This run uses the ASAP7 PDK with modified .lib files. The gates' delay, capacitance and power values were changed, so the results differ from those of the original ASAP7. The other PDK files (.lef, .gds, wire RC) are unchanged.

[config.mk]
export PLATFORM = asap7
export DESIGN_NAME = powlib_busdist_lane
export DESIGN_NICKNAME = d
export VERILOG_FILES = /design/src/rtl/powlib_busdist_lane.sv
export SDC_FILE = /design/constraint.sdc
export NUM_CORES = 1
export LEC_CHECK = 0
export BC_NLDM_LIB_FILES = /design/modified/asap7sc7p5t_AO_RVT_FF_nldm_211120.lib /design/modified/asap7sc7p5t_INVBUF_RVT_FF_nldm_220122.lib /design/modified/asap7sc7p5t_OA_RVT_FF_nldm_211120.lib /design/modified/asap7sc7p5t_SIMPLE_RVT_FF_nldm_211120.lib /design/modified/asap7sc7p5t_SEQ_RVT_FF_nldm_220123.lib
export BUFFER_PORTS_ARGS = -buffer_cell BUFx4_ASAP7_75t_R
export CORE_ASPECT_RATIO = 2
export CORE_MARGIN = 1.2
export CORE_UTILIZATION = 35
export CORNER = BC
export CTS_BUF_LIST = BUFx8_ASAP7_75t_R
export CTS_CLUSTER_DIAMETER = 5
export DETAILED_ROUTE_END_ITERATION = 6
export PLACE_DENSITY = 0.6
export SLEW_MARGIN = 20
export SYNTH_ARGS = -nofsm -noshare
export SYNTH_HDL_FRONTEND = slang
export SYNTH_SLANG_ARGS = --single-unit
export TNS_END_PERCENT = 10
[constraint.sdc]
# times in ps, capacitances in fF
create_clock -name clk -period 415 [get_ports clk]
set_input_delay 62.25 -clock clk [delete_from_list [all_inputs] [get_ports clk]]
set_output_delay 62.25 -clock clk [all_outputs]
set_load 5 [all_outputs]
[src/rtl/powlib_busdist_lane.sv]
// Address-decoded fan-out of one bus writer into B_RDS lanes, each with its own FIFO.
// Latency: 2 edges from input acceptance to lane valid (one s0 register stage, one FIFO write).
// Backpressure: wrrdy drops while s0 targets a full lane, which stalls all lanes and keeps global order.
module powlib_busdist_lane #(
  parameter string                  ID      = "BUSDIST",
  parameter int                     EDBG    = 0,
  parameter int                     B_RDS   = 4,
  parameter int                     B_AW    = 2,
  parameter int                     B_DW    = 4,
  parameter logic [B_RDS*B_AW-1:0]  B_BASES = '0,
  parameter logic [B_RDS*B_AW-1:0]  B_SIZES = {B_RDS{B_AW'(1)}},
  parameter int                     D       = 4,
  parameter int                     DCW     = 8
) (
  input  logic                    clk,
  input  logic                    rst,
  input  logic [B_DW-1:0]         wrdata,
  input  logic [B_AW-1:0]         wraddr,
  input  logic                    wrvld,
  output logic                    wrrdy,
  output logic [B_RDS*B_DW-1:0]   rddatas,
  output logic [B_RDS*B_AW-1:0]   rdaddrs,
  output logic [B_RDS-1:0]        rdvlds,
  input  logic [B_RDS-1:0]        rdrdys,
  output logic [DCW-1:0]          dropcnt,
  output logic                    dropped
);

  localparam int PW = $clog2(D);
  localparam int CW = PW + 1;
  localparam int EW = B_AW + B_DW;

  // Elaboration-time parameter sanity; ID tags the message so the failing instance is obvious.
  if (B_RDS < 1 || B_RDS > 16) begin : g_bad_rds
    $error("%s: B_RDS must be in 1..16", ID);
  end
  if (D < 2 || (D & (D - 1)) != 0) begin : g_bad_depth
    $error("%s: D must be a power of 2 and at least 2", ID);
  end
  if (EDBG != 0 && EDBG != 1) begin : g_bad_edbg
    $error("%s: EDBG must be 0 or 1", ID);
  end

  // Stage s0 holds the decoded word waiting to be written into its lane.
  logic [B_DW-1:0]  s0_dat_q,  s0_dat_d;
  logic [B_AW-1:0]  s0_addr_q, s0_addr_d;
  logic [B_RDS-1:0] s0_sel_q,  s0_sel_d;
  logic             s0_miss_q, s0_miss_d;
  logic             s0_vld_q,  s0_vld_d;

  // Per-lane circular buffers; pointers wrap naturally because D is a power of 2.
  logic [EW-1:0]    mem_q  [B_RDS][D];
  logic [EW-1:0]    mem_d  [B_RDS][D];
  logic [PW-1:0]    rptr_q [B_RDS];
  logic [PW-1:0]    rptr_d [B_RDS];
  logic [PW-1:0]    wptr_q [B_RDS];
  logic [PW-1:0]    wptr_d [B_RDS];
  logic [CW-1:0]    cnt_q  [B_RDS];
  logic [CW-1:0]    cnt_d  [B_RDS];

  logic [DCW-1:0]   dropcnt_q, dropcnt_d;
  logic             dropped_q, dropped_d;

  logic [B_RDS-1:0] dec_match;
  logic [B_RDS-1:0] dec_sel;
  logic             dec_miss;
  logic             sel_full;
  logic             s0_drain;
  logic             wr_xfer;
  logic [B_RDS-1:0] push;
  logic [B_RDS-1:0] pop;

  // Range decode on the incoming address; one extra bit so base+size never wraps.
  always_comb begin
    logic [B_AW:0] a;
    logic [B_AW:0] lo;
    logic [B_AW:0] sz;
    a         = {1'b0, wraddr};
    lo        = '0;
    sz        = '0;
    dec_match = '0;
    dec_sel   = '0;
    for (int i = 0; i < B_RDS; i++) begin
      lo           = {1'b0, B_BASES[i*B_AW +: B_AW]};
      sz           = {1'b0, B_SIZES[i*B_AW +: B_AW]};
      dec_match[i] = (sz != '0) && (a >= lo) && (a < lo + sz);
    end
    // Walk from the top so the lowest matching index is the one left standing.
    for (int i = B_RDS - 1; i >= 0; i--) begin
      if (dec_match[i]) begin
        dec_sel    = '0;
        dec_sel[i] = 1'b1;
      end
    end
    dec_miss = (dec_match == '0);
  end

  // s0 drain/accept control; wrrdy depends only on s0 state and lane fill, never on wrvld.
  always_comb begin
    sel_full = 1'b0;
    for (int i = 0; i < B_RDS; i++) begin
      if (s0_sel_q[i] && cnt_q[i] == CW'(D)) sel_full = 1'b1;
    end
    s0_drain = s0_vld_q && (s0_miss_q || !sel_full);
    wrrdy    = !rst && (!s0_vld_q || s0_drain);
    wr_xfer  = wrvld && wrrdy;
  end

  // s0 next state: load on an input transfer, otherwise empty out once drained.
  always_comb begin
    s0_dat_d  = s0_dat_q;
    s0_addr_d = s0_addr_q;
    s0_sel_d  = s0_sel_q;
    s0_miss_d = s0_miss_q;
    s0_vld_d  = s0_vld_q;
    if (wr_xfer) begin
      s0_dat_d  = wrdata;
      s0_addr_d = wraddr;
      s0_sel_d  = dec_sel;
      s0_miss_d = dec_miss;
      s0_vld_d  = 1'b1;
    end else if (s0_drain) begin
      s0_vld_d  = 1'b0;
    end
  end

  // Lane outputs come straight from each FIFO head.
  always_comb begin
    rddatas = '0;
    rdaddrs = '0;
    rdvlds  = '0;
    for (int i = 0; i < B_RDS; i++) begin
      rdvlds[i] = (cnt_q[i] != '0);
      {rdaddrs[i*B_AW +: B_AW], rddatas[i*B_DW +: B_DW]} = mem_q[i][rptr_q[i]];
    end
  end

  // FIFO push/pop bookkeeping; a simultaneous push and pop leaves the count unchanged.
  always_comb begin
    mem_d = mem_q;
    push  = '0;
    pop   = '0;
    for (int i = 0; i < B_RDS; i++) begin
      rptr_d[i] = rptr_q[i];
      wptr_d[i] = wptr_q[i];
      cnt_d[i]  = cnt_q[i];
      push[i]   = s0_drain && !s0_miss_q && s0_sel_q[i];
      pop[i]    = rdvlds[i] && rdrdys[i];
      if (push[i]) begin
        mem_d[i][wptr_q[i]] = {s0_addr_q, s0_dat_q};
        wptr_d[i]           = wptr_q[i] + PW'(1);
      end
      if (pop[i]) begin
        rptr_d[i] = rptr_q[i] + PW'(1);
      end
      case ({push[i], pop[i]})
        2'b10:   cnt_d[i] = cnt_q[i] + CW'(1);
        2'b01:   cnt_d[i] = cnt_q[i] - CW'(1);
        default: cnt_d[i] = cnt_q[i];
      endcase
    end
  end

  // Unrouted words are counted (saturating) and latched into a sticky flag as they drain.
  always_comb begin
    dropcnt_d = dropcnt_q;
    dropped_d = dropped_q;
    if (s0_drain && s0_miss_q) begin
      dropped_d = 1'b1;
      if (dropcnt_q != '1) dropcnt_d = dropcnt_q + DCW'(1);
    end
    dropcnt = dropcnt_q;
    dropped = dropped_q;
  end

  // Control state; reset discards anything in flight.
  always_ff @(posedge clk or posedge rst) begin
    if (rst) begin
      s0_dat_q  <= '0;
      s0_addr_q <= '0;
      s0_sel_q  <= '0;
      s0_miss_q <= 1'b0;
      s0_vld_q  <= 1'b0;
      dropcnt_q <= '0;
      dropped_q <= 1'b0;
      for (int i = 0; i < B_RDS; i++) begin
        rptr_q[i] <= '0;
        wptr_q[i] <= '0;
        cnt_q[i]  <= '0;
      end
    end else begin
      s0_dat_q  <= s0_dat_d;
      s0_addr_q <= s0_addr_d;
      s0_sel_q  <= s0_sel_d;
      s0_miss_q <= s0_miss_d;
      s0_vld_q  <= s0_vld_d;
      dropcnt_q <= dropcnt_d;
      dropped_q <= dropped_d;
      for (int i = 0; i < B_RDS; i++) begin
        rptr_q[i] <= rptr_d[i];
        wptr_q[i] <= wptr_d[i];
        cnt_q[i]  <= cnt_d[i];
      end
    end
  end

  // Payload storage needs no reset: counts gate every read.
  always_ff @(posedge clk) begin
    mem_q <= mem_d;
  end

endmodule

[asap7_excerpts/config.mk]
# Some lines of asap7/config.mk
# The design's config.mk overrides what is set with ?=.
export DONT_USE_CELLS          = *x1p*_ASAP7* *xp*_ASAP7*
export DONT_USE_CELLS          += SDF* ICG*
export PLACE_DENSITY ?= 0.60
export MIN_ROUTING_LAYER       ?= M2
export MIN_CLK_ROUTING_LAYER   ?= M4
export MAX_ROUTING_LAYER       ?= M7
[asap7_excerpts/tech.lef]
# Some lines of asap7/lef/asap7_tech_1x_201209.lef
LAYER M2
  TYPE ROUTING ;
  DIRECTION HORIZONTAL ;
  WIDTH 0.018 ;
  PITCH 0.045 0.036 ;
END M2
LAYER M3
  TYPE ROUTING ;
  DIRECTION VERTICAL ;
  PITCH 0.036 ;
  WIDTH 0.018 ;
END M3
LAYER M4
  TYPE ROUTING ;
  DIRECTION HORIZONTAL ;
  PITCH 0.048 ;
  WIDTH 0.024 ;
END M4
LAYER M5
  TYPE ROUTING ;
  DIRECTION VERTICAL ;
  PITCH 0.048 ;
  WIDTH 0.024 ;
END M5
LAYER M6
  TYPE ROUTING ;
  DIRECTION HORIZONTAL ;
  PITCH 0.064 ;
  WIDTH 0.032 ;
END M6
LAYER M7
  TYPE ROUTING ;
  DIRECTION VERTICAL ;
  PITCH 0.064 ;
  WIDTH 0.032 ;
  TYPE ROUTING ;
  DIRECTION VERTICAL ;
END M7
# Some lines of asap7/lef/asap7sc7p5t_28_R_1x_220121a.lef
SITE asap7sc7p5t
  CLASS CORE ;
  SIZE 0.054 BY 0.270 ;
END asap7sc7p5t
[asap7_excerpts/setRC.tcl]
# Some lines of asap7/setRC.tcl
# kohm/um and fF/um, for estimates until the routed wires are extracted.
set_layer_rc -layer M2 -resistance 4.62311E-02 -capacitance 1.84542E-01
set_layer_rc -layer M3 -resistance 3.63251E-02 -capacitance 1.53955E-01
set_layer_rc -layer M4 -resistance 2.03083E-02 -capacitance 1.89434E-01
set_layer_rc -layer M5 -resistance 1.93005E-02 -capacitance 1.71593E-01
set_layer_rc -layer M6 -resistance 1.18619E-02 -capacitance 1.76146E-01
set_layer_rc -layer M7 -resistance 1.25311E-02 -capacitance 1.47030E-01
set_wire_rc -signal -resistance 3.23151E-02 -capacitance 1.73323E-01
set_wire_rc -clock -resistance 5.13971E-02 -capacitance 1.44549E-01
[asap7_excerpts/modified/cells.lib]
/* modified .lib (not the original values) */
/* An excerpt, not the whole library; the values are the modified ones that the flow read. Cells:
   for some kinds of gate, the type with the most total area after synthesis (run 1). It also covers
   part of the worst setup path after layout (run 1). Some of that path's arcs have their delay
   table, with only the index points near the path's slews and loads. Of an arc's conditions, only
   those that set its delay on the path are kept. Further tables are examples, with their first few
   index points only. Units and nominal conditions, the same in each file, are given once. Other
   cells, attributes and tables are omitted. */
/* /design/modified/asap7sc7p5t_AO_RVT_FF_nldm_211120.lib (modified) */
library (asap7sc7p5t_AO_RVT_FF_nldm_211120) {
  delay_model : table_lookup;
  capacitive_load_unit (1,ff);
  leakage_power_unit : "1pW";
  time_unit : "1ps";
  voltage_unit : "1V";
  input_threshold_pct_fall : 50;
  input_threshold_pct_rise : 50;
  nom_voltage : 0.77;
  output_threshold_pct_fall : 50;
  output_threshold_pct_rise : 50;
  slew_lower_threshold_pct_fall : 10;
  slew_lower_threshold_pct_rise : 10;
  slew_upper_threshold_pct_fall : 90;
  slew_upper_threshold_pct_rise : 90;
  lu_table_template (delay_template_7x7_x1) {
    variable_1 : input_net_transition;
    variable_2 : total_output_net_capacitance;
  }
  power_lut_template (power_template_7x7_x1) {
    variable_1 : input_transition_time;
    variable_2 : total_output_net_capacitance;
  }
  cell (AO21x1_ASAP7_75t_R) {
    area : 0.08748;
    pin (Y) {
      direction : output;
      function : "(A1 * A2) + (B)";
      max_capacitance : 46.08;
      timing () {
        related_pin : "B";
        timing_sense : positive_unate;
        timing_type : combinational;
        when : "(!A1 * A2)";
        cell_fall (delay_template_7x7_x1) {
          index_1 ("5, 10");
          index_2 ("0.72, 1.44, 2.88");
          values ( \
            "10.9397, 12.5333, 15.3017", \
            "11.7535, 13.3483, 16.1086" \
          );
        }
      }
    }
    pin (A1) {
      direction : input;
      capacitance : 0.694409;
    }
    pin (A2) {
      direction : input;
      capacitance : 0.710274;
    }
    pin (B) {
      direction : input;
      capacitance : 0.710599;
    }
  }
  cell (AOI21x1_ASAP7_75t_R) {
    area : 0.11664;
    leakage_power () {
      value : 126.844;
    }
    pin (Y) {
      direction : output;
      function : "(!A1 * !B) + (!A2 * !B)";
      max_capacitance : 23.04;
      internal_power () {
        related_pin : "B";
        when : "(!A1 * !A2)";
        rise_power (power_template_7x7_x1) {
          index_1 ("5, 10");
          index_2 ("0.36, 0.72, 1.44");
          values ( \
            "0.522928, 0.530627, 0.538629", \
            "0.514128, 0.518399, 0.525934" \
          );
        }
      }
    }
    pin (A1) {
      direction : input;
      capacitance : 1.38856;
    }
    pin (A2) {
      direction : input;
      capacitance : 1.22054;
    }
    pin (B) {
      direction : input;
      capacitance : 1.39061;
    }
  }
}
/* /design/modified/asap7sc7p5t_INVBUF_RVT_FF_nldm_220122.lib (modified) */
library (asap7sc7p5t_INVBUF_RVT_FF_nldm_211120) {
  lu_table_template (delay_template_7x7_x1) {
    variable_1 : input_net_transition;
    variable_2 : total_output_net_capacitance;
  }
  cell (BUFx2_ASAP7_75t_R) {
    area : 0.0729;
    leakage_power () {
      value : 136.556;
    }
    pin (Y) {
      direction : output;
      function : "A";
      max_capacitance : 92.16;
    }
    pin (A) {
      direction : input;
      capacitance : 0.669369;
    }
  }
  cell (BUFx4_ASAP7_75t_R) {
    area : 0.10206;
    pin (Y) {
      direction : output;
      function : "A";
      max_capacitance : 184.32;
      timing () {
        related_pin : "A";
        timing_sense : positive_unate;
        timing_type : combinational;
        cell_fall (delay_template_7x7_x1) {
          index_1 ("5, 10");
          index_2 ("2.88, 5.76, 11.52");
          values ( \
            "18.5684, 21.0822, 25.2557", \
            "20.0438, 22.6037, 26.7923" \
          );
        }
      }
    }
    pin (A) {
      direction : input;
      capacitance : 0.675081;
    }
  }
  cell (INVx1_ASAP7_75t_R) {
    area : 0.04374;
    leakage_power () {
      value : 41.7487;
    }
    pin (Y) {
      direction : output;
      function : "!A";
      max_capacitance : 46.08;
      timing () {
        related_pin : "A";
        timing_sense : negative_unate;
        timing_type : combinational;
        cell_rise (delay_template_7x7_x1) {
          index_1 ("5, 10, 20");
          index_2 ("0.72, 1.44");
          values ( \
            "3.29476, 4.54755", \
            "4.23236, 5.61434", \
            "5.55926, 7.39494" \
          );
        }
      }
    }
    pin (A) {
      direction : input;
      capacitance : 0.690553;
    }
  }
}
/* /design/modified/asap7sc7p5t_OA_RVT_FF_nldm_211120.lib (modified) */
library (asap7sc7p5t_OA_RVT_FF_nldm_211120) {
  lu_table_template (delay_template_7x7_x1) {
    variable_1 : input_net_transition;
    variable_2 : total_output_net_capacitance;
  }
  cell (OA211x2_ASAP7_75t_R) {
    area : 0.11664;
    pin (Y) {
      direction : output;
      function : "(A1 * B * C) + (A2 * B * C)";
      max_capacitance : 92.16;
      timing () {
        related_pin : "A2";
        timing_sense : positive_unate;
        timing_type : combinational;
        cell_fall (delay_template_7x7_x1) {
          index_1 ("40, 80, 160");
          index_2 ("1.44, 2.88");
          values ( \
            "27.094, 29.4155", \
            "34.1641, 36.6279", \
            "44.3891, 47.0804" \
          );
        }
      }
    }
    pin (A1) {
      direction : input;
      capacitance : 0.746809;
    }
    pin (A2) {
      direction : input;
      capacitance : 0.787178;
    }
    pin (B) {
      direction : input;
      capacitance : 0.603083;
    }
    pin (C) {
      direction : input;
      capacitance : 0.61722;
    }
  }
  cell (OA21x2_ASAP7_75t_R) {
    area : 0.10206;
    leakage_power () {
      value : 182.325;
    }
    pin (Y) {
      direction : output;
      function : "(A1 * B) + (A2 * B)";
      max_capacitance : 92.16;
    }
    pin (A1) {
      direction : input;
      capacitance : 0.853333;
    }
    pin (A2) {
      direction : input;
      capacitance : 0.894916;
    }
    pin (B) {
      direction : input;
      capacitance : 0.878123;
    }
  }
}
/* /design/modified/asap7sc7p5t_SIMPLE_RVT_FF_nldm_211120.lib (modified) */
library (asap7sc7p5t_SIMPLE_RVT_FF_nldm_250407) {
  lu_table_template (delay_template_7x7) {
    variable_1 : input_net_transition;
    variable_2 : total_output_net_capacitance;
  }
  power_lut_template (power_template_7x7) {
    variable_1 : input_transition_time;
    variable_2 : total_output_net_capacitance;
  }
  cell (AND4x1_ASAP7_75t_R) {
    area : 0.10206;
    cell_leakage_power : 96.1414;
    leakage_power () {
      value : 96.1414;
    }
    pin (Y) {
      direction : output;
      function : "(A * B * C * D)";
      max_capacitance : 46.08;
      timing () {
        related_pin : "A";
        timing_sense : positive_unate;
        timing_type : combinational;
        cell_rise (delay_template_7x7) {
          index_1 ("5, 10, 20");
          index_2 ("0.72, 1.44, 2.88");
          values ( \
            "19.7957, 22.7964, 27.8335", \
            "20.9996, 23.9989, 29.0235", \
            "23.6944, 26.6802, 31.6895" \
          );
        }
      }
      internal_power () {
        related_pin : "D";
        rise_power (power_template_7x7) {
          index_1 ("5, 10");
          index_2 ("0.72, 1.44");
          values ( \
            "0.333299, 0.339613", \
            "0.324733, 0.330926" \
          );
        }
      }
    }
    pin (A) {
      direction : input;
      capacitance : 0.854867;
    }
    pin (B) {
      direction : input;
      capacitance : 0.798017;
    }
    pin (C) {
      direction : input;
      capacitance : 0.795744;
    }
    pin (D) {
      direction : input;
      capacitance : 0.819073;
    }
  }
  cell (NAND3x1_ASAP7_75t_R) {
    area : 0.16038;
    cell_leakage_power : 138.637;
    leakage_power () {
      value : 138.637;
    }
    pin (Y) {
      direction : output;
      function : "(!A) + (!B) + (!C)";
      max_capacitance : 46.08;
      timing () {
        related_pin : "A";
        timing_sense : negative_unate;
        timing_type : combinational;
        cell_rise (delay_template_7x7) {
          index_1 ("5, 10, 20");
          index_2 ("0.72, 1.44");
          values ( \
            "5.63239, 7.33652", \
            "6.8959, 8.5591", \
            "8.8416, 10.9549" \
          );
        }
      }
    }
    pin (A) {
      direction : input;
      capacitance : 1.36385;
    }
    pin (B) {
      direction : input;
      capacitance : 1.32668;
    }
    pin (C) {
      direction : input;
      capacitance : 1.28007;
    }
  }
  cell (NOR2x1_ASAP7_75t_R) {
    area : 0.08748;
    cell_leakage_power : 51.8364;
    leakage_power () {
      value : 51.8364;
    }
    pin (Y) {
      direction : output;
      function : "(!A * !B)";
      max_capacitance : 46.08;
      timing () {
        related_pin : "A";
        timing_sense : negative_unate;
        timing_type : combinational;
        cell_rise (delay_template_7x7) {
          index_1 ("5, 10, 20");
          index_2 ("0.72, 1.44");
          values ( \
            "5.21697, 6.66946", \
            "6.15405, 7.6529", \
            "7.36131, 9.14835" \
          );
        }
      }
    }
    pin (A) {
      direction : input;
      capacitance : 1.30733;
    }
    pin (B) {
      direction : input;
      capacitance : 1.32503;
    }
  }
  cell (OR3x1_ASAP7_75t_R) {
    area : 0.08748;
    cell_leakage_power : 107.026;
    leakage_power () {
      value : 107.026;
    }
    pin (Y) {
      direction : output;
      function : "(A) + (B) + (C)";
      max_capacitance : 46.08;
      timing () {
        related_pin : "A";
        timing_sense : positive_unate;
        timing_type : combinational;
        cell_rise (delay_template_7x7) {
          index_1 ("5, 10");
          index_2 ("0.72, 1.44");
          values ( \
            "8.78727, 10.6182", \
            "10.0251, 11.8584" \
          );
        }
      }
    }
    pin (A) {
      direction : input;
      capacitance : 0.614473;
    }
    pin (B) {
      direction : input;
      capacitance : 0.576396;
    }
    pin (C) {
      direction : input;
      capacitance : 0.607492;
    }
  }
  cell (TIEHIx1_ASAP7_75t_R) {
    area : 0.04374;
    cell_leakage_power : 0.977276;
    leakage_power () {
      value : 0.977276;
    }
    pin (H) {
      direction : output;
      function : "1";
    }
  }
  cell (XNOR2x2_ASAP7_75t_R) {
    area : 0.16038;
    cell_leakage_power : 342.69;
    leakage_power () {
      value : 342.69;
    }
    pin (Y) {
      direction : output;
      function : "(A * B) + (!A * !B)";
      max_capacitance : 92.16;
      timing () {
        related_pin : "A";
        timing_sense : non_unate;
        timing_type : combinational;
        cell_rise (delay_template_7x7) {
          index_1 ("5, 10, 20");
          index_2 ("1.44, 2.88, 5.76");
          values ( \
            "17.8324, 19.7823, 23.2832", \
            "18.826, 20.7806, 24.278", \
            "20.5651, 22.5172, 26.0236" \
          );
        }
      }
    }
    pin (A) {
      direction : input;
      capacitance : 1.27704;
    }
    pin (B) {
      direction : input;
      capacitance : 1.19692;
    }
  }
}
/* /design/modified/asap7sc7p5t_SEQ_RVT_FF_nldm_220123.lib (modified) */
library (asap7sc7p5t_SEQ_RVT_FF_nldm_220123) {
  lu_table_template (delay_template_7x7) {
    variable_1 : input_net_transition;
    variable_2 : total_output_net_capacitance;
  }
  power_lut_template (passive_power_template_7x1) {
    variable_1 : input_transition_time;
  }
  cell (DFFASRHQNx1_ASAP7_75t_R) {
    area : 0.37908;
    leakage_power () {
      value : 352.741;
    }
    pin (QN) {
      direction : output;
      function : "IQN";
      max_capacitance : 46.08;
      timing () {
        related_pin : "CLK";
        timing_sense : non_unate;
        timing_type : rising_edge;
        cell_fall (delay_template_7x7) {
          index_1 ("10, 20, 40");
          index_2 ("11.52, 23.04, 46.08");
          values ( \
            "43.3415, 59.6897, 91.299", \
            "44.9949, 61.3399, 92.9297", \
            "47.4463, 63.8115, 95.4307" \
          );
        }
      }
    }
    pin (CLK) {
      direction : input;
      capacitance : 0.644035;
      internal_power () {
        when : "(!D * !RESETN * !SETN * !QN)";
        rise_power (passive_power_template_7x1) {
          index_1 ("5, 10, 20");
          values ( \
            "0.5352, 0.527456, 0.519955" \
          );
        }
      }
    }
    pin (D) {
      direction : input;
      capacitance : 0.797989;
    }
    pin (RESETN) {
      direction : input;
      capacitance : 1.02772;
    }
    pin (SETN) {
      direction : input;
      capacitance : 1.49051;
    }
    ff (IQN,IQNN) {
      clear : "!SETN";
      clocked_on : "CLK";
      next_state : "!D";
      preset : "!RESETN";
    }
  }
}
# results with the modified .lib
Word level (Yosys, flattened, before mapping)
Index checks and enable logic that the tools add are counted.

storage, ports and cells
  register bits after elaboration = 145
  output and inout port bits = 38
  logic and storage cells = 159
  bits of input ports = 13

operators by class
  equality and inequality tests = 13
  add/subtract/negate cells = 17
  reduce and logical (&&, ||, !) cells = 38
  bitwise gates (word level) = 8
  $lt $le $gt $ge = 13
  multiplexer cells = 35

operator list
  cell                                                         count
  bitwise mux 24 bit                                           4
  2-to-1 mux 6 bit                                             12
  binary-select mux 6 bit (select 2 bit)                       4
  demux 6 bit (select 2 bit)                                   4
  greater-or-equal comparator 3 bit (second input constant)    8
  NOT 2 -> 3 bit                                               8
  case mux 3 bit (2 select lines)                              4
  logical AND 1 bit                                            21
  adder 2 x 1 -> 2 bit (second input constant)                 8
  adder 3 x 1 -> 3 bit (second input constant)                 4
  == test 3 bit (second input constant)                        4
  less-than comparator 3 x 1 -> 1 bit (second input constant)  4
  nonzero test 3 bit                                           4
  subtractor 3 x 1 -> 3 bit (second input constant)            4
  nonzero test 2 bit                                           5
  adder 8 x 1 -> 8 bit (second input constant)                 1
  == test 2 x 1 -> 1 bit (second input constant)               4
  == test 2 bit (second input constant)                        4
  != test 8 bit (second input constant)                        1
  2-to-1 mux 1 bit                                             7
  logical NOT 1 bit                                            4
  logical NOT 4 bit                                            1
  logical OR 1 bit                                             2
  less-than comparator 2 x 1 -> 1 bit (second input constant)  1
  AND reduction 2 bit                                          1

Depth between registers and ports, before layout
Gate-level depths: netlist (run 1).

  depth after elaboration = 13
  gate-level depth with buffers = 7
  gate-level depth less buffers = 4

Worst setup path after synthesis (run 1)
No wires, ideal clock.

  path kind = input to register
  start point = in rst
  end point = reg s0_addr_q[0]
  required time = 411.9 ps
  path buffers = 0
  cell stages on the path = 4
  setup slack = 208.0 ps
  library setup time = 3.1 ps
  arrival time = 203.9 ps
  path through = INVx1 NAND2x1 NOR2x1 OA21x2

between the ends
  longest elaborated chain between the ends = 3

ends and longest elaborated chain
  what                         line  RTL
  start, declared              16    input logic rst,
  logical NOT 1 bit (no line)  n/a
  logical AND 1 bit            105   wrrdy = !rst && (!s0_vld_q || s0_drain);
  logical AND 1 bit            106   wr_xfer = wrvld && wrrdy;
  end signal, assigned         193   s0_addr_q <= s0_addr_d;
  end, declared                46    logic [B_AW-1:0] s0_addr_q, s0_addr_d;

Every way passes these cells.
A chain may end at the register's enable or synchronous reset.

Worst setup path after layout (run 1)
  start point = reg rptr_q[7] (netlist name)
  end point = out rddatas[0]

between the ends
  longest elaborated chain between the ends = 4

ends and longest elaborated chain
  what                                                 line  RTL
  start, declared                                      54    logic [PW-1:0] rptr_q [B_RDS];
  start signal, assigned by index                      200   rptr_q[i] <= rptr_d[i];
  NOT 2 -> 3 bit (not written as such)                 134   {rdaddrs[i*B_AW +: B_AW], rddatas[i*B_DW +: B_DW]} = mem_q[i][rptr_q[i]];
  binary-select mux 6 bit (select 2 bit)               134
  2-to-1 mux 6 bit (not written as such) (2 in a row)  134
  end, declared                                        21    output logic [B_RDS*B_DW-1:0] rddatas,

Every way passes these cells. The select of a mux whose other input is x is not followed.

Use of the excerpt's cells after synthesis (run 1)
instances and area
  cell              count  total area (um2)
  DFFASRHQNx1       34     12.889
  AOI21x1           28     3.266
  AND4x1            18     1.837
  AO21x1            21     1.837
  INVx1             38     1.662
  BUFx2             22     1.604
  NOR2x1            17     1.487
  XNOR2x2           8      1.283
  OA21x2            9      0.919
  OR3x1             10     0.875
  OA211x2           7      0.816
  NAND3x1           5      0.802
  BUFx4             1      0.102
  TIEHIx1           1      0.044
  other types (20)  81     14.041
  total             300    43.463

Worst setup path after layout (run 1), arc by arc
Extracted parasitics: loads include the wires, and delays are computed at the effective capacitance, not at the whole load.

launch
  path kind = register to output
  launch clock arrival = 40.4 ps

arcs
  cell         pins     edge in and out  input wire delay (ps)  input slew (ps)  fanout  load (fF)  cell delay (ps)
  DFFASRHQNx1  CLK->QN  rise->fall       0.0                    10.8             25      26.89      60.5
  OA211x2      A2->Y    fall->fall       10.0                   95.2             1       0.88       35.1
  AO21x1       B->Y     fall->fall       0.1                    9.3              1       0.76       11.7
  BUFx4        A->Y     fall->fall       0.1                    5.8              1       5.20       20.6

at the end point
  arrival time = 179.1 ps
  required time = 352.8 ps
  setup slack = 173.6 ps

# results with the modified .lib
==> results.tsv, run 1 <==
stage	metric	value	unit
outcome	status	complete, no violations	
worst_setup_path	worstSetupPathType	register to primary output	
timing	setup_tns	0	ps
hold_path	hp-class	register to register	
timing	setup-violations-final	0	
worst_setup_path	worst-path-stages	3	
worst_setup_path	worstPathRequired	353	ps
die	die_w	10.3	µm
logic_synthesis	synthesis.area	43.5	µm²
finish	area_delta_synth_final	17.4	%
logic_synthesis	synth_cell_types	34	
timing	fin_crit	241	ps
logic_synthesis	yosysSeqAreaShare	45.8	%
detailed_routing	remaining_drc_errors	0	
cts	cts_buffers	9	
global_route	grt_pass1_wl	1250	µm
die	start_util	36.1	%
finish	layout_common_cells	41 x INVx1, 34 x DFFASRHQNx1, 34 x TIEHIx1	
global_route	grt_use_total	5.28	%
power_and_ir_drop	power.leakage	43.2	nW
finish	n_fill_cell	629	
timing	max_clock_freq	4140	MHz
worst_setup_path	cpMaxStageDelayCell	DFFASRHQNx1	
global_route	grt_start_max_net_pins	37	
die	coreArea	121	µm²
finish	diodes	0	
detailed_routing	drt-total-wl	765	µm
cts	cts_root_buf	BUFx8	
power_and_ir_drop	ir_drop	3.46	mV
placed_design	hpwl	604	µm
logic_synthesis	synthCells	300	
die	die_height	18.2	µm
detailed_routing	dr.first_iter.drc_count	54	
power_and_ir_drop	power.density	21200	nW/µm²
timing	worst_pin_slew	110	ps
detailed_routing	vias	2677	
worst_setup_path	path_buf_inv	1	
cts	clk_latency	41	ps
cts	cts_max_path_buffers	2	
global_route	grt_overflow	0	
placed_design	place_ws	202	ps
detailed_routing	wire_per_inst	1.59	µm
cts	holdBufCountCts	0	
cts	postCtsSetupBuffers	0	
worst_setup_path	critPathMaxFanout	25	
timing	drv_slew	0	
worst_setup_path	reg2regPathDepth	4	
run	max_cap_violations	0	
worst_setup_path	critPathTopFamily	flip-flops	
finish	layout_commonest_cell	INVx1	
timing	worst_slack	174	ps
cts	clkTransAtPathRegs	12	ps
die	pin_count	51	
placed_design	globalplace.congestion	0.510	
placed_design	port_buffers	32	
timing	rsz0062_at_grt	no	
cts	cts_num_sinks	58	
worst_setup_path	startpoint_type	register	
cts	cts_resized	0	
global_route	grt_pass1_vias	2689	
die	rows	57	
cts	cts_tree	built	
timing	skew	2.44	ps
worst_setup_path	endpoint_kind	primary output	
logic_synthesis	syn_avg_cell_area	0.145	µm²
worst_setup_path	r2r_slack	224	ps
die	die-area	187	µm²
finish	drive_gt1_share	23.4	%
worst_setup_path	cpPeakStageDelay	61	ps
timing	timing.final.hold_violations	0	
logic_synthesis	ys_warn_count	2	
detailed_routing	first_pass_iters	3	
logic_synthesis	ys_seq_elements	58	
worst_setup_path	worst_ep_arrival_time	179	ps
worst_setup_path	path_cells	OA211x2 -> AO21x1 -> BUFx4	
hold_path	hold_path_depth	1	
cts	htreeDepth	3	
finish	final_nets	376	
timing	fin_crit_sh	58.2	%
detailed_routing	antenna_left	0	
detailed_routing	via_per_inst	5.55	
timing	max_slew_margin	65.7	%
where the power goes:
part	switching, mW	internal [mW]
logic	0.163	0.200
registers	0.101	0.414
clock network	0.0965	0.105
total	0.361	0.719
flip-flops by register name, summed over array words and instances (netlist names):
name,count
rptr_q,2
s0_sel_q,1
s0_dat_q,4
s0_miss_q,1
s0_addr_q,2
dropped,1
s0_vld_q,1
mem_q,24
dropcnt,8
cnt_q,12
wptr_q,2
stage by stage:
stage	area, µm²	hold slack (ps)	power [mW]	util (%)	instances
floorplan	45.7	21.6	0.836	-	350
global placement	49.0	22.1	0.885	40.7	466
detailed placement	49.0	22.3	0.889	40.7	466
CTS	51.0	22.5	1.09	42.3	482
global route	51.0	23.0	1.11	42.3	482
finish	51.0	22.4	1.08	42.3	482
cells in the mapped netlist:
cell | instances | share of area (%)
XOR2x2 | 2 | 0.74
TIELOx1 | 1 | 0.10
OA211x2 | 7 | 1.9
NAND3x1 | 5 | 1.8
OR3x1 | 10 | 2.0
BUFx4 | 1 | 0.23
NOR2x1 | 17 | 3.4
INVx1 | 38 | 3.8
AOI21x1 | 28 | 7.5
DFFASRHQNx1 | 34 | 30
BUFx4f | 1 | 0.27
OR4x1 | 3 | 0.70
BUFx5 | 1 | 0.27
OR2x2 | 1 | 0.20
AND4x1 | 18 | 4.2
BUFx12f | 4 | 2.4
AND3x2 | 1 | 0.23
AND5x2 | 1 | 0.67
NAND2x1 | 9 | 1.8
AND3x1 | 11 | 2.2
INVx2 | 1 | 0.13
NAND2x2 | 2 | 0.67
AND2x2 | 5 | 1.0
OAI21x1 | 6 | 1.6
AND2x4 | 1 | 0.34
BUFx6f | 2 | 0.67
OR5x1 | 3 | 0.81
BUFx2 | 22 | 3.7
XNOR2x2 | 8 | 3.0
AO21x1 | 21 | 4.2
NAND3x2 | 2 | 1.3
DFFHQNx1 | 24 | 16
OA21x2 | 9 | 2.1
TIEHIx1 | 1 | 0.10
per-layer routing:
layer	vias up	wire [µm]	global-route usage, %
M6	0	0	0
M3	98	439	12.1
M1	1064	-	-
M4	33	55	2.43
M5	0	26	2.40
M7	-	0	0
M2	1482	243	8.64
cell families (layout without fill, tap and decap cells):
group | Yosys count | after routing | share of synthesized area, %
flip-flops | 58 | 58 | 45.8
buffers and inverters | 70 | 88 | 11.5
other | 2 | 52 | 0.201
XOR/XNOR | 10 | 10 | 3.69
AO/OA/AOI/OAI | 71 | 71 | 17.3
AND/OR/NAND/NOR | 89 | 89 | 21.5
path summary, 6_finish.rpt:
path / start / to
worst max register to register: cnt_q[9] / wptr_q[7]
worst min register to register: mem_q[76] / mem_q[76]
worst min-delay path: mem_q[76] / mem_q[76]
worst max-delay path: rptr_q[7] / rddatas[0]
min in group asynchronous: rst / dropcnt[2]
max in group asynchronous: rst / cnt_q[0]
final cells by class:
| class | instances | area, µm² | share of cell area (%) |
|---|---|---|---|
| Tap cell | 114 | 3.32 | 6.51 |
| Inverter | 39 | 1.72 | 3.37 |
| Sequential cell | 58 | 19.9 | 39.0 |
| Tie cell | 52 | 2.27 | 4.46 |
| Timing Repair Buffer | 33 | 3.35 | 6.57 |
| Clock inverter | 7 | 0.408 | 0.800 |
| Multi-Input combinational cell | 170 | 18.5 | 36.2 |
| Clock buffer | 9 | 1.57 | 3.09 |
No activity file was read; power rests on OpenSTA's default activity.
==> run 2: changes to the inputs <==
Settings changed: ABC_AREA set to 1.
Clock period 415 ps to 230 ps, I/O delays scaled along.
# results with the modified .lib
==> run 2 against run 1 <==
Compared with the run above: routed wire length grew 5.1%; sequential cell count is the same; core utilization is essentially flat; die area grew 9.7%; synthesized cell count grew 20%; combinational power grew to 2.6 times the previous value; first-iteration DRC count shrank 50%; via count grew 6.2%; critical endpoint is now rdaddrs[1]; highest routed layer unchanged.
==> results.tsv, run 2 <==
stage	metric	value	unit	change
timing	skew	3.38	ps	+0.933 ps
logic_synthesis	synth.top_cell.area_share	26.5	%	-3.2 points
finish	area_delta_synth_final	18.3	%	
hold_path	hp-class	primary input to register		
die	coreArea	136	µm²	+13%
worst_setup_path	startpoint_type	register		
timing	holdWs	7.85	ps	-14.6 ps
logic_synthesis	synthesis.area	48.7	µm²	+12%
cts	cts_buffers	9		unchanged
detailed_routing	via_per_inst	5.13		-7.6%
cts	postCtsSetupBuffers	0		unchanged
outcome	status	complete, no violations		
detailed_routing	vias	2844		+6.2%
detailed_routing	drt-total-wl	804	µm	+5.1%
placed_design	globalplace.congestion	0.543		+6.5%
timing	rsz0062_at_grt	no		
worst_setup_path	worst_ep_arrival_time	176	ps	-3 ps
timing	timing.final.hold_violations	0		unchanged
detailed_routing	wire_per_inst	1.45	µm	-8.6%
placed_design	port_buffers	32		unchanged
placed_design	place_ws	60.2	ps	-142 ps
die	die-area	205	µm²	+9.7%
cts	clkTransAtPathRegs	12	ps	about the same
timing	fin_crit_sh	91.5	%	
cts	holdBufCountCts	0		unchanged
die	die_w	10.7	µm	+4.5%
finish	layout_commonest_cell	NAND2x1		
cts	cts_root_buf	BUFx8		
finish	largest_register_ffs	24		unchanged
logic_synthesis	yosys-top-cells-area	DFFASRHQNx1 26%, DFFHQNx1 14%, NAND2x1 12%, NAND3x1 8.2%, AO21x1 6.3%		
worst_setup_path	critPathTopFamily	buffers and inverters		
finish	final_nets	440		+17%
detailed_routing	remaining_drc_errors	0		unchanged
worst_setup_path	worstSetupPathType	register to primary output		
worst_setup_path	critPathMaxFanout	18		-28%
cts	htreeDepth	3		unchanged
worst_setup_path	path_cells	INVx1 -> AO21x1 -> AO21x1 -> OA21x2 -> BUFx4		
worst_setup_path	r2r_slack	77	ps	-147 ps
cts	clk_latency	41	ps	about the same
worst_setup_path	cpMaxStageDelayCell	DFFASRHQNx1		
finish	top_register	mem_q		
cts	cts_max_path_buffers	2		unchanged
timing	max_clock_freq	4750	MHz	
timing	worst_pin_slew	93.6	ps	-16.2 ps
worst_setup_path	worstPathRequired	196	ps	-157 ps
finish	diodes	0		unchanged
run	max_cap_violations	0		unchanged
global_route	grt_pass1_vias	2921		+8.6%
global_route	grt_use_total	5.17	%	-0.11 points
worst_setup_path	cpPeakStageDelay	37	ps	-24 ps
finish	layout_common_cells	64 x NAND2x1, 59 x INVx1, 35 x AO21x1		
power_and_ir_drop	ir_drop	7.01	mV	+100%
die	rows	61		+7.0%
logic_synthesis	yosys.area.top_type	DFFASRHQNx1		
power_and_ir_drop	power.leakage	45.2	nW	+4.6%
worst_setup_path	path_buf_inv	2		+1
die	start_util	35.8	%	-0.30 points
timing	drv_slew	0		unchanged
logic_synthesis	synth_common_cells	64 x NAND2x1, 57 x INVx1, 35 x AO21x1		
timing	fin_crit	210	ps	
timing	worst_slack	19.6	ps	-154 ps
detailed_routing	antenna_left	0		unchanged
cts	cts_resized	0		unchanged
timing	setup_tns	0	ps	unchanged
detailed_routing	dr.first_iter.drc_count	27		-50%
die	die_height	19.1	µm	+5.1%
logic_synthesis	async_flop_share	58.6	%	unchanged
global_route	grt_start_max_net_pins	35		-5.4%
logic_synthesis	synth_most_common_cell	NAND2x1		
worst_setup_path	endpoint_kind	primary output		
timing	setup-violations-final	0		unchanged
worst_setup_path	crit_top_cell	AO21x1		
finish	final_area	57.6	µm²	+13%
logic_synthesis	synthCells	361		+20%
logic_synthesis	ys_seq_elements	58		unchanged
timing	max_slew_margin	70.8	%	+5.1 points
placed_design	placed_area	55.3	µm²	+13%
global_route	grt_overflow	0		unchanged
placed_design	hpwl	643	µm	+6.4%
logic_synthesis	ys_warn_count	2		unchanged
power_and_ir_drop	p_total	2.27	mW	+110%
cts	cts_tree	built		
die	pin_count	51		unchanged
finish	drive_gt1_share	20.1	%	-3.2 points
logic_synthesis	syn_avg_cell_area	0.135	µm²	-6.9%
logic_synthesis	synth_cell_types	31		-8.8%
logic_synthesis	yosysSeqAreaShare	40.9	%	-4.9 points
power_and_ir_drop	power.density	39500	nW/µm²	+86%
detailed_routing	first_pass_iters	3		unchanged
cts	cts_num_sinks	58		unchanged
global_route	grt_pass1_wl	1340	µm	+6.5%
logic_synthesis	synth_ff_type	DFFASRHQNx1		
==> run 2: cell types whose count changed in the layout (fill, tap and decap cells not counted), sizes merged, moves of 12 or more <==
cell	change
AO21	+14
AND3	-12
INV	+19
AND4	-18
AOI21	-13
NAND2	+67
NAND3	+18
==> run 2: per-layer routing <==
metal / routed length [µm] / GRT usage (%) / vias up / share of wire [%]
M1: - / - / 1185 / -
M2: 248 / 8.43 / 1535 / 31
M3: 457 / 11.9 / 95 / 57
M4: 63 / 2.24 / 29 / 7.8
M5: 34 / 2.42 / 0 / 4.2
M6: 0 / 0 / 0 / 0
M7: 0 / 0 / - / 0
==> run 2: logic make-up after synthesis <==
| logic type | count (synthesis) | synth area share (%) |
|---|---|---|
| compound gates | 64 | 13.3 |
| xor+xnor | 11 | 3.62 |
| buf+inv | 87 | 10.5 |
| flops | 58 | 40.9 |
| other cells | 2 | 0.180 |
| simple gates | 139 | 31.5 |
==> run 2: metrics by stage <==
step,std cells,utilization (%)
3_3_place_gp,538,40.6
4_1_cts,554,42.3
2_1_floorplan,411,-
5_1_grt,554,42.3
3_5_place_dp,538,40.6
6_report,554,42.3
==> run 2: worst reg2reg max path: stages, from the launching register on <==
cell and delay, ps:
DFFASRHQNx1 32, NAND2x2 10, NOR2x2 16, INVx3 8, NAND2x2 11, NOR2x2 26
NAND2x2 26, NAND2x1 12, NAND2x2 7
==> run 2: cell type report <==
| type | count | area (µm²) |
|---|---|---|
| Tap cell | 122 | 3.56 |
| Timing Repair Buffer | 33 | 3.35 |
| Inverter | 59 | 2.62 |
| Fill cell | 751 | 78.5 |
| Sequential cell | 58 | 19.9 |
| Multi-Input combinational cell | 214 | 23.6 |
| Tie cell | 52 | 2.27 |
| Clock inverter | 7 | 0.729 |
| Clock buffer | 9 | 1.57 |
==> run 2: path summary, 6_finish.rpt <==
| kind | startpoint | endpoint | depth (start not counted) |
|---|---|---|---|
| max | rptr_q[7] | rdaddrs[1] | 5 |
| min | rdrdys[2] | cnt_q[5] | 2 |
| max reg2reg | cnt_q[9] | mem_q[89] | 8 |
| min reg2reg | cnt_q[5] | cnt_q[5] | 1 |
| max in group asynchronous | rst | cnt_q[8] | 3 |
| min in group asynchronous | rst | wptr_q[7] | 3 |
==> run 2: where the power goes <==
group,switching [mW],internal [mW],total (mW)
combinational,0.474,0.461,0.936
sequential,0.130,0.818,0.948
clock,0.189,0.199,0.388
==> run 3: changes to the inputs <==
Settings changed: ABC_AREA 1 to 0.
# results with the modified .lib
==> run 3 against run 2 <==
Compared with the run above: die area shrank 8.9%; first-iteration DRC count grew 96%; fmax shrank 0.18%; global-route usage shrank 0.095 points; register-to-register slack lost 16 ps; highest routed layer unchanged.
==> results.tsv, run 3 (same netlist as run 1, synthesis figures left out) <==
stage	metric	value	unit	change
finish	utilization	42.8	%	+0.46 points
timing	setup_tns	0	ps	unchanged
worst_setup_path	startpoint_type	register		
finish	final_area	51.5	µm²	-10%
cts	cts_num_sinks	58		unchanged
global_route	grt_pass1_wl	1220	µm	-8.8%
die	start_util	36.1	%	+0.30 points
hold_path	hp-class	primary input to register		
timing	skew	2.57	ps	-0.806 ps
detailed_routing	via_per_inst	5.45		+6.2%
finish	largest_register_ffs	24		unchanged
cts	cts_buffers	9		unchanged
finish	n_fill_cell	634		-16%
timing	timing.final.hold_violations	0		unchanged
outcome	status	complete, no violations		
die	die_w	10.3	µm	-4.3%
power_and_ir_drop	ir_drop	7.63	mV	+8.8%
cts	cts_resized	0		unchanged
power_and_ir_drop	power.leakage	44.1	nW	-2.5%
timing	setup-violations-final	0		unchanged
power_and_ir_drop	power.density	38700	nW/µm²	-1.9%
cts	cts_root_buf	BUFx8		
placed_design	port_buffers	32		unchanged
timing	rsz0062_at_grt	no		
cts	clkTransAtPathRegs	12	ps	about the same
cts	postCtsSetupBuffers	0		unchanged
global_route	grt_start_max_net_pins	36		+2.9%
worst_setup_path	endpoint_kind	primary output		
detailed_routing	drt-total-wl	731	µm	-9.1%
timing	fin_crit	211	ps	+0.378 ps
die	die-area	187	µm²	-8.9%
die	die_height	18.2	µm	-4.8%
placed_design	globalplace.congestion	0.549		+1.1%
cts	clk_latency	41	ps	about the same
finish	regArea	19.9	µm²	unchanged
run	max_cap_violations	0		unchanged
finish	drive_gt1_share	24.4	%	+4.3 points
detailed_routing	antenna_left	0		unchanged
timing	drv_slew	0		unchanged
placed_design	place_ws	62.8	ps	+2.53 ps
finish	layout_common_cells	38 x INVx1, 34 x DFFASRHQNx1, 34 x TIEHIx1		
die	pin_count	51		unchanged
detailed_routing	remaining_drc_errors	0		unchanged
worst_setup_path	worst_ep_arrival_time	176	ps	about the same
timing	max_slew_margin	67.5	%	-3.3 points
global_route	grt_use_total	5.07	%	-0.095 points
die	rows	57		-6.6%
timing	fin_crit_sh	91.6	%	+0.16 points
cts	cts_tree	built		
finish	final_nets	377		-14%
placed_design	placed_area	49.2	µm²	-11%
finish	top_register	mem_q		
global_route	grt_pass1_vias	2626		-10%
detailed_routing	first_pass_iters	4		+1
finish	layout_commonest_cell	INVx1		
timing	worst_slack	19.2	ps	-0.378 ps
worst_setup_path	critPathMaxFanout	25		+7
worst_setup_path	worstSetupPathType	register to primary output		
timing	worst_pin_slew	104	ps	+10.5 ps
global_route	grt_overflow	0		unchanged
finish	multiInputGateArea	18.5	µm²	-22%
detailed_routing	dr.first_iter.drc_count	53		+96%
detailed_routing	vias	2633		-7.4%
timing	max_clock_freq	4740	MHz	-0.18%
die	coreArea	121	µm²	-11%
cts	cts_max_path_buffers	2		unchanged
finish	diodes	0		unchanged
worst_setup_path	worstPathRequired	196	ps	about the same
finish	area_delta_synth_final	18.6	%	
detailed_routing	wire_per_inst	1.51	µm	+4.3%
placed_design	hpwl	583	µm	-9.3%
cts	holdBufCountCts	0		unchanged
cts	htreeDepth	3		unchanged
## run 3: metrics by stage
stage                     total power, mW  instances  hold WS [ps]
after floorplan                      1.51        350          21.6
after global placement               1.60        467          22.1
after detailed placement             1.60        467          22.3
after CTS                            2.01        483          9.65
after global routing                 2.05        483          9.68
final                                1.99        483          9.91
## run 3: worst paths after layout
| path | from | to | slack [ps] | cells past startpoint |
|---|---|---|---|---|
| hold / removal | rdrdys[3] | cnt_q[0] | 10 | 2 |
| setup / recovery | rptr_q[7] | rddatas[0] | 19 | 3 |
| hold reg to reg | mem_q[94] | mem_q[94] | 22 | 1 |
| max in group asynchronous | rst | cnt_q[8] | 166 | 3 |
| setup reg to reg | s0_vld_q | wptr_q[7] | 61 | 4 |
| min in group asynchronous | rst | s0_vld_q | 41 | 3 |
## run 3: layout make-up
| class | count | share of cell area [%] |
|---|---|---|
| flip-flops and latches | 58 | 38.6 |
| inverters | 39 | 3.34 |
| clock buffers | 11 | 3.74 |
| well taps | 114 | 6.45 |
| repair buffers | 34 | 6.79 |
| clock inverters | 5 | 0.792 |
| tie cells | 52 | 4.41 |
| multi-input cells | 170 | 35.9 |
## run 3: metal layers
| metal | up-vias | routed length, µm | global-route usage, % |
|---|---|---|---|
| M7 | - | 0 | 0 |
| M6 | 0 | 0 | 0 |
| M5 | 0 | 28 | 2.20 |
| M4 | 28 | 53 | 2.50 |
| M3 | 98 | 399 | 11.3 |
| M2 | 1440 | 249 | 8.63 |
| M1 | 1067 | - | - |
## run 3: report_power, final
group          internal (mW)  switching [mW]
logic                  0.361           0.295
registers              0.747           0.179
clock network          0.232           0.182
## run 3: worst max-delay path, cell delays in order (launching register included)
cell and delay [ps]:
DFFASRHQNx1 63, OA211x2 34, AO21x1 12, BUFx4 21
